$ cat config.mk
export PLATFORM = ihp-sg13g2
export DESIGN_NAME = prog_loader
export DESIGN_NICKNAME = d
export VERILOG_FILES = /design/src/rtl/prog_loader_pkg.sv /design/src/rtl/loader_timeout.sv /design/src/rtl/prog_loader.sv
export SDC_FILE = /design/constraint.sdc
export NUM_CORES = 1
export LEC_CHECK = 0
export BUFFER_PORTS_ARGS = -buffer_cell sg13g2_buf_2
export CAP_MARGIN = 15
export CORE_MARGIN = 22
export CORE_UTILIZATION = 51
export DETAILED_ROUTE_END_ITERATION = 8
export PLACE_DENSITY = 0.73
export SYNTH_ARGS = -nofsm -noshare
export SYNTH_HDL_FRONTEND = slang
export SYNTH_HIERARCHICAL = 1
export SYNTH_SLANG_ARGS = --single-unit
$ cat constraint.sdc
create_clock -name clk -period 1.7 [get_ports clk]
set_input_delay 0.085 -clock clk [delete_from_list [all_inputs] [get_ports clk]]
set_output_delay 0.085 -clock clk [all_outputs]
set_load 0.05 [all_outputs]
$ cat src/rtl/prog_loader_pkg.sv
// Shared types and stream-format constants for the program loader.
package prog_loader_pkg;

  // Loader FSM states.
  typedef enum logic [2:0] {
    StIdle,
    StHdr,
    StHi,
    StLo,
    StWrite,
    StDone,
    StErr
  } state_e;

  // Stream format: one header byte holding (word count - 1), then each word
  // as two bytes with the high byte sent first.
  localparam int unsigned ByteW        = 8;
  localparam int unsigned BytesPerWord = 2;
  localparam int unsigned HdrBias      = 1;
  localparam bit          HiByteFirst  = 1'b1;

  // Idle budget between bytes once a load has started (0 disables it).
  localparam int unsigned DefaultTimeout = 1000000;
  localparam int unsigned DefaultTmoW    = 20;

  // Combine two stream bytes, in arrival order, into an instruction word.
  function automatic logic [BytesPerWord*ByteW-1:0] assemble_word(
    input logic [ByteW-1:0] first,
    input logic [ByteW-1:0] second
  );
    return HiByteFirst ? {first, second} : {second, first};
  endfunction

endpackage

$ cat src/rtl/loader_timeout.sv
// Idle-cycle counter for the loader: cleared by clr, counts while en is high
// and flags expiry once it reaches TIMEOUT-1. TIMEOUT of 0 never expires.
module loader_timeout #(
  parameter int unsigned TIMEOUT = 1000000,
  parameter int unsigned TMO_W   = 20
) (
  input  logic clk,
  input  logic rst,
  input  logic clr,
  input  logic en,
  output logic expired
);

  localparam logic [TMO_W-1:0] Limit = (TIMEOUT == 0) ? '0 : TMO_W'(TIMEOUT - 1);

  logic [TMO_W-1:0] cnt_q, cnt_d;

  // Expiry only matters while a load is active.
  always_comb begin
    expired = (TIMEOUT != 0) && en && (cnt_q == Limit);
  end

  // Next count: clear wins, then saturating increment.
  always_comb begin
    cnt_d = cnt_q;
    if (clr) begin
      cnt_d = '0;
    end else if (en && !expired) begin
      cnt_d = cnt_q + TMO_W'(1);
    end
  end

  // Counter register.
  always_ff @(posedge clk) begin
    if (rst) begin
      cnt_q <= '0;
    end else begin
      cnt_q <= cnt_d;
    end
  end

endmodule

$ cat src/rtl/prog_loader.sv
// Boot/program-load controller: assembles a byte stream into 16-bit words,
// writes them to instruction memory from address 0 and holds the CPU until
// the load completes.
module prog_loader
  import prog_loader_pkg::*;
#(
  parameter int unsigned ADDR_W  = 8,
  parameter int unsigned DATA_W  = 16,
  parameter int unsigned TIMEOUT = DefaultTimeout,
  parameter int unsigned TMO_W   = DefaultTmoW
) (
  input  logic              clk,
  input  logic              rst,
  input  logic              start,
  input  logic [7:0]        byte_in,
  input  logic              byte_valid,
  output logic              byte_ready,
  output logic [ADDR_W-1:0] im_addr,
  output logic [DATA_W-1:0] im_data,
  output logic              im_we,
  output logic              cpu_hold,
  output logic              busy,
  output logic              done,
  output logic              error,
  output logic [ADDR_W:0]   words_loaded
);

  state_e state_q, state_d;

  logic              byte_ready_q, byte_ready_d;
  logic              im_we_q, im_we_d;
  logic              cpu_hold_q, cpu_hold_d;
  logic              busy_q, busy_d;
  logic              done_q, done_d;
  logic              error_q, error_d;

  logic [ADDR_W-1:0] cnt_q;
  logic [ADDR_W-1:0] idx_q;
  logic [7:0]        hi_q;
  logic [ADDR_W-1:0] im_addr_q;
  logic [DATA_W-1:0] im_data_q;
  logic [ADDR_W:0]   words_q;

  logic accept;
  logic tmo_clr;
  logic tmo_en;
  logic expired;

  assign accept = byte_valid && byte_ready_q;

  // Counter is parked at zero outside a load and restarts on every accepted
  // byte. It also runs through WRITE so the budget spans accept to accept.
  assign tmo_clr = accept || (state_q == StIdle) || (state_q == StDone) || (state_q == StErr);
  assign tmo_en  = (state_q == StHdr) || (state_q == StHi) || (state_q == StLo) ||
                   (state_q == StWrite);

  loader_timeout #(
    .TIMEOUT (TIMEOUT),
    .TMO_W   (TMO_W)
  ) u_timeout (
    .clk     (clk),
    .rst     (rst),
    .clr     (tmo_clr),
    .en      (tmo_en),
    .expired (expired)
  );

  // State and registered-output register.
  always_ff @(posedge clk) begin
    if (rst) begin
      state_q      <= StIdle;
      byte_ready_q <= 1'b0;
      im_we_q      <= 1'b0;
      cpu_hold_q   <= 1'b1;
      busy_q       <= 1'b0;
      done_q       <= 1'b0;
      error_q      <= 1'b0;
    end else begin
      state_q      <= state_d;
      byte_ready_q <= byte_ready_d;
      im_we_q      <= im_we_d;
      cpu_hold_q   <= cpu_hold_d;
      busy_q       <= busy_d;
      done_q       <= done_d;
      error_q      <= error_d;
    end
  end

  // Next-state logic; an accept in the expiry cycle takes priority.
  always_comb begin
    state_d = state_q;
    unique case (state_q)
      StIdle, StDone, StErr: begin
        if (start) state_d = StHdr;
      end
      StHdr: begin
        if (accept)       state_d = StHi;
        else if (expired) state_d = StErr;
      end
      StHi: begin
        if (accept)       state_d = StLo;
        else if (expired) state_d = StErr;
      end
      StLo: begin
        if (accept)       state_d = StWrite;
        else if (expired) state_d = StErr;
      end
      StWrite: begin
        state_d = (idx_q == cnt_q) ? StDone : StHi;
      end
      default: state_d = StIdle;
    endcase
  end

  // Output decode from the next state, so outputs are registered with it.
  always_comb begin
    byte_ready_d = 1'b0;
    im_we_d      = 1'b0;
    cpu_hold_d   = 1'b1;
    busy_d       = 1'b0;
    done_d       = 1'b0;
    error_d      = 1'b0;
    unique case (state_d)
      StHdr, StHi, StLo: begin
        byte_ready_d = 1'b1;
        busy_d       = 1'b1;
      end
      StWrite: begin
        im_we_d = 1'b1;
        busy_d  = 1'b1;
      end
      StDone: begin
        done_d     = 1'b1;
        cpu_hold_d = 1'b0;
      end
      StErr: begin
        error_d = 1'b1;
      end
      default: ;
    endcase
  end

  // Word assembly, address generation and word count.
  always_ff @(posedge clk) begin
    if (rst) begin
      cnt_q     <= '0;
      idx_q     <= '0;
      hi_q      <= '0;
      im_addr_q <= '0;
      im_data_q <= '0;
      words_q   <= '0;
    end else begin
      unique case (state_q)
        StIdle, StDone, StErr: begin
          if (start) words_q <= '0;
        end
        StHdr: begin
          if (accept) begin
            cnt_q <= ADDR_W'(byte_in);
            idx_q <= '0;
          end
        end
        StHi: begin
          if (accept) hi_q <= byte_in;
        end
        StLo: begin
          if (accept) begin
            im_data_q <= DATA_W'(assemble_word(hi_q, byte_in));
            im_addr_q <= idx_q;
          end
        end
        StWrite: begin
          words_q <= (ADDR_W + 1)'(idx_q) + (ADDR_W + 1)'(1);
          // Final word leaves idx at the last address, so N=256 never wraps.
          if (idx_q != cnt_q) idx_q <= idx_q + ADDR_W'(1);
        end
        default: ;
      endcase
    end
  end

  assign byte_ready   = byte_ready_q;
  assign im_we        = im_we_q;
  assign cpu_hold     = cpu_hold_q;
  assign busy         = busy_q;
  assign done         = done_q;
  assign error        = error_q;
  assign im_addr      = im_addr_q;
  assign im_data      = im_data_q;
  assign words_loaded = words_q;

endmodule
==> metrics.txt, run 1 <==
# TYPE chip_impl_metric gauge
chip_impl_metric{name="post-route-drc-count",unit=""} 0
chip_impl_metric{name="wirelength_metal2",unit="mm"} 7.78
chip_impl_metric{name="synth-seq-area-share",unit=""} 0.525
chip_impl_metric{name="worst_setup_skew_after_layout",unit="ns"} 0.00845
chip_impl_metric{name="cap_violations",unit=""} 0
chip_impl_metric{name="cts_inserted_buffers",unit=""} 17
chip_impl_metric{name="total_wirelength_of_the_detailed_routed_design",unit="mm"} 15.1
chip_impl_metric{name="ios",unit=""} 51
chip_impl_metric{name="maxClockFrequency",unit="MHz"} 650
chip_impl_metric{name="taps",unit=""} 0
chip_impl_metric{name="crit_path_max_fanout",unit=""} 6
chip_impl_info{name="element_type_at_the_critical_path_start",value="flop"} 1
chip_impl_metric{name="grt_max_degree",unit=""} 17
chip_impl_metric{name="power.density",unit="mW/mm^2"} 438
chip_impl_metric{name="max_fanout_violation_count",unit=""} 1
chip_impl_info{name="synth_top_cell_by_area",value="sg13g2_dfrbpq_1"} 1
chip_impl_metric{name="io_buffer_count",unit=""} 50
chip_impl_info{name="largest_family_of_logic_cells_by_synthesized_area",value="simple AND/OR/NAND/NOR gates"} 1
chip_impl_metric{name="synth.lib_cells_used.distinct",unit=""} 35
chip_impl_metric{name="peakVddDrop",unit="uV"} 7910
chip_impl_metric{name="number_of_warnings_reported_in_the_yosys_synthesis_log",unit=""} 4
chip_impl_metric{name="die-area",unit="sq mm"} 0.0287
chip_impl_metric{name="grt_pass1_wl",unit="mm"} 24.0
chip_impl_metric{name="drtAntennaViolNets",unit=""} 0
chip_impl_info{name="violations",value="fanout limit"} 1
chip_impl_metric{name="track_usage",unit=""} 0.0731
chip_impl_metric{name="synth_compound_gate_area_share",unit=""} 0.136
chip_impl_metric{name="place_ws",unit="ns"} 0.125
chip_impl_metric{name="htree_num_levels",unit=""} 4
chip_impl_metric{name="post-dp-hpwl",unit="mm"} 11.4
chip_impl_metric{name="tightestPinTransition",unit="ns"} 0.413
chip_impl_metric{name="die-height",unit="um"} 169
chip_impl_metric{name="grt_overflow",unit=""} 0
chip_impl_metric{name="slowest_delay",unit="ns"} 0.23
chip_impl_metric{name="core_area",unit="sq mm"} 0.0156
chip_impl_metric{name="leakage_power_summed_over_all_cells",unit="uW"} 0.414
chip_impl_metric{name="timing.final.ws_setup",unit="ns"} 0.162
chip_impl_metric{name="path_clk_slew",unit="ns"} 0.03
chip_impl_metric{name="antenna_found_initial",unit=""} 0
chip_impl_metric{name="setup_viol",unit=""} 0
chip_impl_info{name="synth_top_cells_by_count",value="94 x sg13g2_nand2_1, 86 x sg13g2_dfrbpq_1, 75 x sg13g2_a21oi_1"} 1
chip_impl_metric{name="avgViaCountPerCell",unit=""} 5.67
chip_impl_metric{name="synthMuxAreaShare",unit=""} 0.0113
chip_impl_metric{name="first_pass_iteration_count_of_the_detailed_router",unit=""} 4
chip_impl_metric{name="data_arrival_critical_path",unit="ns"} 1.74
chip_impl_metric{name="synth-seq-cells",unit=""} 86
chip_impl_metric{name="maxSlewHeadroom",unit=""} 0.835
chip_impl_info{name="hold_path_class",value="in -> reg"} 1
chip_impl_info{name="critPathCaptureType",value="flop"} 1
chip_impl_metric{name="dr_total_vias",unit=""} 3806
chip_impl_metric{name="first_iter_violations",unit=""} 177
chip_impl_info{name="run_status",value="finished with violations"} 1
chip_impl_info{name="yosys-top-cells-area",value="sg13g2_dfrbpq_1 52%, sg13g2_nand2_1 8.5%, sg13g2_a21oi_1 8.5%, sg13g2_o21ai_1 2.9%, sg13g2_nor2_1 2.8%"} 1
chip_impl_metric{name="syn2layout_area_growth",unit="%"} 20.5
chip_impl_metric{name="synth_xor_area_frac",unit=""} 0.0362
chip_impl_metric{name="first_global_vias",unit=""} 3917
chip_impl_metric{name="cts.sink_count",unit=""} 86
chip_impl_metric{name="cp_data_required_time",unit="ns"} 1.90
chip_impl_metric{name="effective_utilization_at_floorplan",unit=""} 0.514
chip_impl_metric{name="slew_viol_final",unit=""} 0
chip_impl_info{name="top_count_cell_post_synth",value="sg13g2_nand2_1"} 1
chip_impl_info{name="synthFlopType",value="sg13g2_dfrbpq_1"} 1
chip_impl_metric{name="synth.cell_area",unit="sq mm"} 0.00803
chip_impl_metric{name="netlist_instances",unit=""} 489
chip_impl_metric{name="drive_gt1_frac",unit=""} 0.124
chip_impl_metric{name="floorplan.rows",unit=""} 33
chip_impl_info{name="root_buffer_selected_by_cts",value="sg13g2_buf_4"} 1
chip_impl_metric{name="chipWidth",unit="um"} 169
chip_impl_info{name="crit_path_cell_chain",value="or4_1 -> nor4_2 -> nand4_1 -> nor2_2 -> a21oi_1 -> nand2b_1 -> o21ai_1 -> a21oi_1 -> nor3_1"} 1
chip_impl_metric{name="gp_routability_congestion",unit=""} 0.496
chip_impl_metric{name="synthSimpleGateAreaFrac",unit=""} 0.242
chip_impl_info{name="cp_common_cell",value="sg13g2_a21oi_1"} 1
chip_impl_metric{name="detailroute.wirelength.metal4",unit="um"} 495
chip_impl_metric{name="max-clock-path-buffers",unit=""} 2
chip_impl_info{name="clock_tree_from_tritoncts",value="built"} 1
chip_impl_metric{name="insertedDiodeCount",unit=""} 0
chip_impl_metric{name="finalHoldViolations",unit=""} 0
chip_impl_info{name="slowest_stage",value="sg13g2_or4_1"} 1
chip_impl_info{name="crit_type",value="reg -> reg"} 1
chip_impl_metric{name="final.fill_count",unit=""} 829
chip_impl_metric{name="wl_per_cell",unit="um"} 22.4
chip_impl_info{name="grt_setup_unrepaired",value="no"} 1
chip_impl_metric{name="min_period_over_period",unit=""} 0.905
chip_impl_metric{name="totalNegativeSetupSlack",unit="ns"} 0
chip_impl_metric{name="portion_of_synthesized_cell_area_occupied_by_the_leading_cell_type",unit=""} 0.525
chip_impl_metric{name="worstSkewPairLatency",unit="ns"} 0.34
chip_impl_metric{name="post-route-min-period",unit="ns"} 1.54
chip_impl_metric{name="dr_wl_metal3",unit="mm"} 6.78
chip_impl_metric{name="syn-mean-instance-area",unit="sq um"} 16.4
chip_impl_metric{name="final_nets",unit=""} 675
chip_impl_metric{name="power",unit="uW"} 4240
-- cell families after synthesis --
kind of cell,after synthesis
flip-flops,86
XOR/XNOR,20
AND/OR/NAND/NOR,221
buffers and inverters,39
multiplexers,5
AO/OA/AOI/OAI,116
other,2
-- report_power, final --
part	switching, uW	internal (uW)	total, uW
logic	142	68.8	211
clock network	535	728	1260
registers	11.6	2750	2770
total	689	3550	4240
-- layout make-up --
cell class,count,area [sq um],area share
Sequential cell,86,4210,0.436
Multi-Input combinational cell,362,3420,0.354
Timing Repair Buffer,100,911,0.0942
Tie cell,86,624,0.0645
Clock buffer,17,392,0.0405
Clock inverter,10,54.4,0.00563
Inverter,10,54.4,0.00563
-- worst paths after layout --
check                      startpoint          to  slack (ns)  cells after the start
hold / removal                  start       error        0.07                      4
setup / recovery  u_timeout/cnt_q[11]       error        0.16                      9
hold reg to reg            im_data[3]  im_data[3]        0.30                      2
setup reg to reg  u_timeout/cnt_q[11]       error        0.16                      9
-- state kept, by name (all words and copies together), names as in the netlist --
register,count
cpu_hold,1
idx_q,8
state_q,3
im_data,16
byte_ready,1
im_addr,8
error,1
cnt_q,8
u_timeout/cnt_q,20
done,1
busy,1
hi_q,8
words_loaded,9
im_we,1
-- worst max-delay path: cells and delay by family (launching register included) --
family / cells / cell delay (ns)
AND/OR/NAND/NOR: 6 / 0.95
AO/OA/AOI/OAI: 3 / 0.24
flip-flops: 1 / 0.22
-- through the flow --
stage | util | hold WS (ns) | area (sq um) | instances
5_1_grt | 0.619 | 0.0696 | 9670 | 671
3_3_place_gp | 0.581 | 0.281 | 9080 | 635
6_report | 0.619 | 0.0688 | 9670 | 671
2_1_floorplan | - | 0.186 | 8640 | 573
3_5_place_dp | 0.581 | 0.287 | 9080 | 635
4_1_cts | 0.619 | 0.0504 | 9670 | 671
-- cell usage in the layout (no fill, tap or decap), types with 4 or more instances in the layout --
master                 n
sg13g2_a22oi_1        10
sg13g2_xor2_1          9
sg13g2_nor3_1          7
sg13g2_xnor2_1        11
sg13g2_buf_2          57
sg13g2_nor2b_1         4
sg13g2_or4_1           4
sg13g2_nor2_1         30
sg13g2_buf_8          16
sg13g2_nor4_2          4
sg13g2_tiehi          86
sg13g2_dfrbpq_1       86
sg13g2_nand2_1        94
sg13g2_inv_1          20
sg13g2_buf_1          34
sg13g2_nand3_1        16
sg13g2_or3_1           4
sg13g2_nor4_1          7
sg13g2_and4_1          4
sg13g2_o21ai_1        26
sg13g2_nand4_1         7
sg13g2_a21oi_1        75
sg13g2_and2_1         14
sg13g2_dlygate4sd3_1   9
sg13g2_mux2_1          5
sg13g2_nand2b_1       15
-- metal layers --
| layer | part of all wire | vias to the layer above | GRT usage |
|---|---|---|---|
| Metal1 | - | 2020 | - |
| Metal2 | 0.52 | 1705 | 0.185 |
| Metal3 | 0.45 | 81 | 0.114 |
| Metal4 | 0.033 | 0 | 0.00191 |
| Metal5 | 0 | - | 0 |
-- timing repair --
action | in CTS | in global routing
endpoints found under the setup margin | 0 | 1
hold buffers | 9 | 0
hold endpoints to repair | 25 | 0
setup buffers | 0 | 0
resized for setup | 0 | 1
(Power assumes the default switching activity.)
==> inputs of run 2 (changes only) <==
--- a/config.mk
+++ b/config.mk
@@ -11,6 +11,8 @@
 export CORE_UTILIZATION = 51
 export DETAILED_ROUTE_END_ITERATION = 8
 export PLACE_DENSITY = 0.73
+export RECOVER_POWER = 100
+export SKIP_CTS_REPAIR_TIMING = 1
 export SYNTH_ARGS = -nofsm -noshare
 export SYNTH_HDL_FRONTEND = slang
 export SYNTH_HIERARCHICAL = 1
==> run 2 against run 1 <==
Net effect: the run still ends with fanout limit unresolved; non-clock buffer count did not move; register-to-register slack lost 0.07 ns; critical endpoint unchanged; combinational power shrank 2%; final cell count did not move; largest cell class unchanged.
==> metrics.txt, run 2 (synthesis results as in run 1) <==
# TYPE chip_impl_metric gauge
chip_impl_info{name="run_status",value="finished with violations"} 1
chip_impl_info{name="violations",value="fanout limit"} 1
chip_impl_info{name="crit_type",value="reg -> reg"} 1
chip_impl_metric{name="max-clock-path-buffers",unit=""} 2
chip_impl_metric{name="largest_register_ff_count",unit=""} 20
chip_impl_metric{name="holdPathStages",unit=""} 4
chip_impl_metric{name="path_clk_slew",unit="ns"} 0.03
chip_impl_metric{name="drive_gt1_frac",unit=""} 0.0522
chip_impl_metric{name="worst_setup_skew_after_layout",unit="ns"} 0.00669
chip_impl_metric{name="cap_violations",unit=""} 0
chip_impl_metric{name="multi_input_area",unit="sq mm"} 0.00340
chip_impl_metric{name="setup.reg_to_reg.worst_slack",unit="ns"} 0.1
chip_impl_metric{name="antenna_found_initial",unit=""} 0
chip_impl_metric{name="die-height",unit="um"} 169
chip_impl_metric{name="drtAntennaViolNets",unit=""} 0
chip_impl_info{name="cp_common_cell",value="sg13g2_a21oi_1"} 1
chip_impl_metric{name="slew_viol_final",unit=""} 0
chip_impl_metric{name="intPower",unit="uW"} 3550
chip_impl_metric{name="finalHoldViolations",unit=""} 0
chip_impl_metric{name="totalNegativeSetupSlack",unit="ns"} 0
chip_impl_metric{name="reg2reg_depth",unit=""} 9
chip_impl_metric{name="avgViaCountPerCell",unit=""} 5.66
chip_impl_metric{name="htree_num_levels",unit=""} 4
chip_impl_metric{name="gp_routability_congestion",unit=""} 0.496
chip_impl_info{name="root_buffer_selected_by_cts",value="sg13g2_buf_4"} 1
chip_impl_info{name="crit_path_cell_chain",value="or4_1 -> nor4_2 -> nand4_1 -> nor2_2 -> a21oi_1 -> nand2b_1 -> o21ai_1 -> a21oi_1 -> nor3_1"} 1
chip_impl_metric{name="chipWidth",unit="um"} 169
chip_impl_metric{name="slowest_delay",unit="ns"} 0.24
chip_impl_metric{name="worstSkewPairLatency",unit="ns"} 0.34
chip_impl_metric{name="post-route-drc-count",unit=""} 0
chip_impl_metric{name="floorplan.rows",unit=""} 33
chip_impl_info{name="clock_tree_from_tritoncts",value="built"} 1
chip_impl_metric{name="taps",unit=""} 0
chip_impl_metric{name="syn2layout_area_growth",unit="%"} 19.2
chip_impl_metric{name="max_fanout_violation_count",unit=""} 1
chip_impl_metric{name="maxClockFrequency",unit="MHz"} 623
chip_impl_metric{name="total_switching_power",unit="uW"} 689
chip_impl_metric{name="core_area",unit="sq mm"} 0.0156
chip_impl_info{name="critical_path.reg2reg.startpoint",value="u_timeout/cnt_q[11]"} 1
chip_impl_metric{name="data_arrival_critical_path",unit="ns"} 1.80
chip_impl_info{name="layout_common_cells",value="95 x sg13g2_nand2_1, 86 x sg13g2_dfrbpq_1, 86 x sg13g2_tiehi"} 1
chip_impl_metric{name="first_global_vias",unit=""} 3866
chip_impl_metric{name="track_usage",unit=""} 0.0712
chip_impl_info{name="final_common_cell",value="sg13g2_nand2_1"} 1
chip_impl_metric{name="io_buffer_count",unit=""} 50
chip_impl_metric{name="dr_wl_metal3",unit="mm"} 6.63
chip_impl_metric{name="post-dp-hpwl",unit="mm"} 11.4
chip_impl_metric{name="wl_per_cell",unit="um"} 22.2
chip_impl_metric{name="peakVddDrop",unit="uV"} 8220
chip_impl_metric{name="setup_viol",unit=""} 0
chip_impl_metric{name="p_sw_frac",unit=""} 0.163
chip_impl_metric{name="cts.sink_count",unit=""} 86
chip_impl_metric{name="effective_utilization_at_floorplan",unit=""} 0.514
chip_impl_metric{name="timing.final.ws_setup",unit="ns"} 0.0952
chip_impl_metric{name="clock_network_fraction_of_total_power",unit=""} 0.299
chip_impl_metric{name="insertedDiodeCount",unit=""} 0
chip_impl_metric{name="die-area",unit="sq mm"} 0.0287
chip_impl_metric{name="tightestPinTransition",unit="ns"} 0.413
chip_impl_metric{name="maxSlewHeadroom",unit=""} 0.835
chip_impl_metric{name="min_period_over_period",unit=""} 0.944
chip_impl_info{name="holdPathEnd",value="error"} 1
chip_impl_metric{name="total_wirelength_of_the_detailed_routed_design",unit="mm"} 14.9
chip_impl_metric{name="crit_path_max_fanout",unit=""} 6
chip_impl_info{name="grt_setup_unrepaired",value="no"} 1
chip_impl_info{name="hold_path_class",value="in -> reg"} 1
chip_impl_info{name="largest_register",value="u_timeout/cnt_q"} 1
chip_impl_metric{name="first_iter_violations",unit=""} 222
chip_impl_metric{name="grt_overflow",unit=""} 0
chip_impl_metric{name="power.density",unit="mW/mm^2"} 443
chip_impl_metric{name="final_nets",unit=""} 675
chip_impl_metric{name="pwr-share-seq",unit=""} 0.653
chip_impl_metric{name="cp_data_required_time",unit="ns"} 1.90
chip_impl_metric{name="detailroute.wirelength.metal4",unit="um"} 461
chip_impl_info{name="element_type_at_the_critical_path_start",value="flop"} 1
chip_impl_metric{name="leakage_power_summed_over_all_cells",unit="uW"} 0.413
chip_impl_metric{name="post-route-min-period",unit="ns"} 1.60
chip_impl_metric{name="dr_total_vias",unit=""} 3796
chip_impl_metric{name="power_frac_comb",unit=""} 0.049
chip_impl_info{name="critPathCaptureType",value="flop"} 1
chip_impl_info{name="slowest_stage",value="sg13g2_nand4_1"} 1
chip_impl_metric{name="final.fill_count",unit=""} 852
chip_impl_metric{name="power",unit="uW"} 4240
chip_impl_metric{name="place_ws",unit="ns"} 0.125
chip_impl_info{name="min_from",value="start"} 1
chip_impl_metric{name="ff_latch_area",unit="sq mm"} 0.00421
chip_impl_metric{name="first_pass_iteration_count_of_the_detailed_router",unit=""} 5
chip_impl_metric{name="wirelength_metal2",unit="mm"} 7.80
chip_impl_info{name="timing.rr.end",value="error"} 1
chip_impl_metric{name="cts_inserted_buffers",unit=""} 17
chip_impl_metric{name="grt_pass1_wl",unit="mm"} 23.4
chip_impl_metric{name="ios",unit=""} 51
chip_impl_metric{name="grt_max_degree",unit=""} 17
-- run 2: power by group through the flow --
stage,Clock (uW),Combinational [uW],Sequential (uW)
global placement,0,188,2800
global route,1360,231,2760
detailed placement,0,190,2800
floorplan,0,132,2800
CTS,1300,191,2760
finish,1260,207,2760
-- run 2: layout make-up --
cell class / count / area share
clock inverters: 10 / 0.00569
flip-flops and latches: 86 / 0.440
clock buffers: 17 / 0.0410
tie cells: 86 / 0.0652
repair buffers: 100 / 0.0868
inverters: 10 / 0.00569
multi-input cells: 362 / 0.355
-- run 2: critical path, delay by kind of cell, from the launching register on --
| kind | cells | cell delay (ns) |
|---|---|---|
| compound gates | 3 | 0.26 |
| flops | 1 | 0.22 |
| simple gates | 6 | 1.00 |
-- run 2: how the worst max path moves through the flow --
stage                        start     to  slack (ns)  cells past startpoint
6_report       u_timeout/cnt_q[11]  error         0.1                      9
5_1_grt        u_timeout/cnt_q[10]  error       0.005                      9
4_1_cts        u_timeout/cnt_q[11]  error        0.09                      9
3_5_place_dp   u_timeout/cnt_q[11]  error        0.13                      9
3_3_place_gp   u_timeout/cnt_q[11]  error        0.25                      9
2_1_floorplan  u_timeout/cnt_q[11]  error        0.18                      9
-- run 2: routing by layer --
layer	GRT usage	vias up	share of wire
Metal1	-	2021	-
Metal2	0.179	1696	0.52
Metal3	0.114	79	0.44
Metal4	0	0	0.031
Metal5	0	-	0
-- run 2: stage by stage --
stage | cells | instance area [sq um] | utilization | hold slack [ns]
after CTS | 662 | 9520 | 0.609 | -0.0740
after global routing | 671 | 9570 | 0.612 | 0.0610
after floorplan | 573 | 8640 | - | 0.186
after global placement | 635 | 9080 | 0.581 | 0.281
final | 671 | 9570 | 0.612 | 0.0653
after detailed placement | 635 | 9080 | 0.581 | 0.287
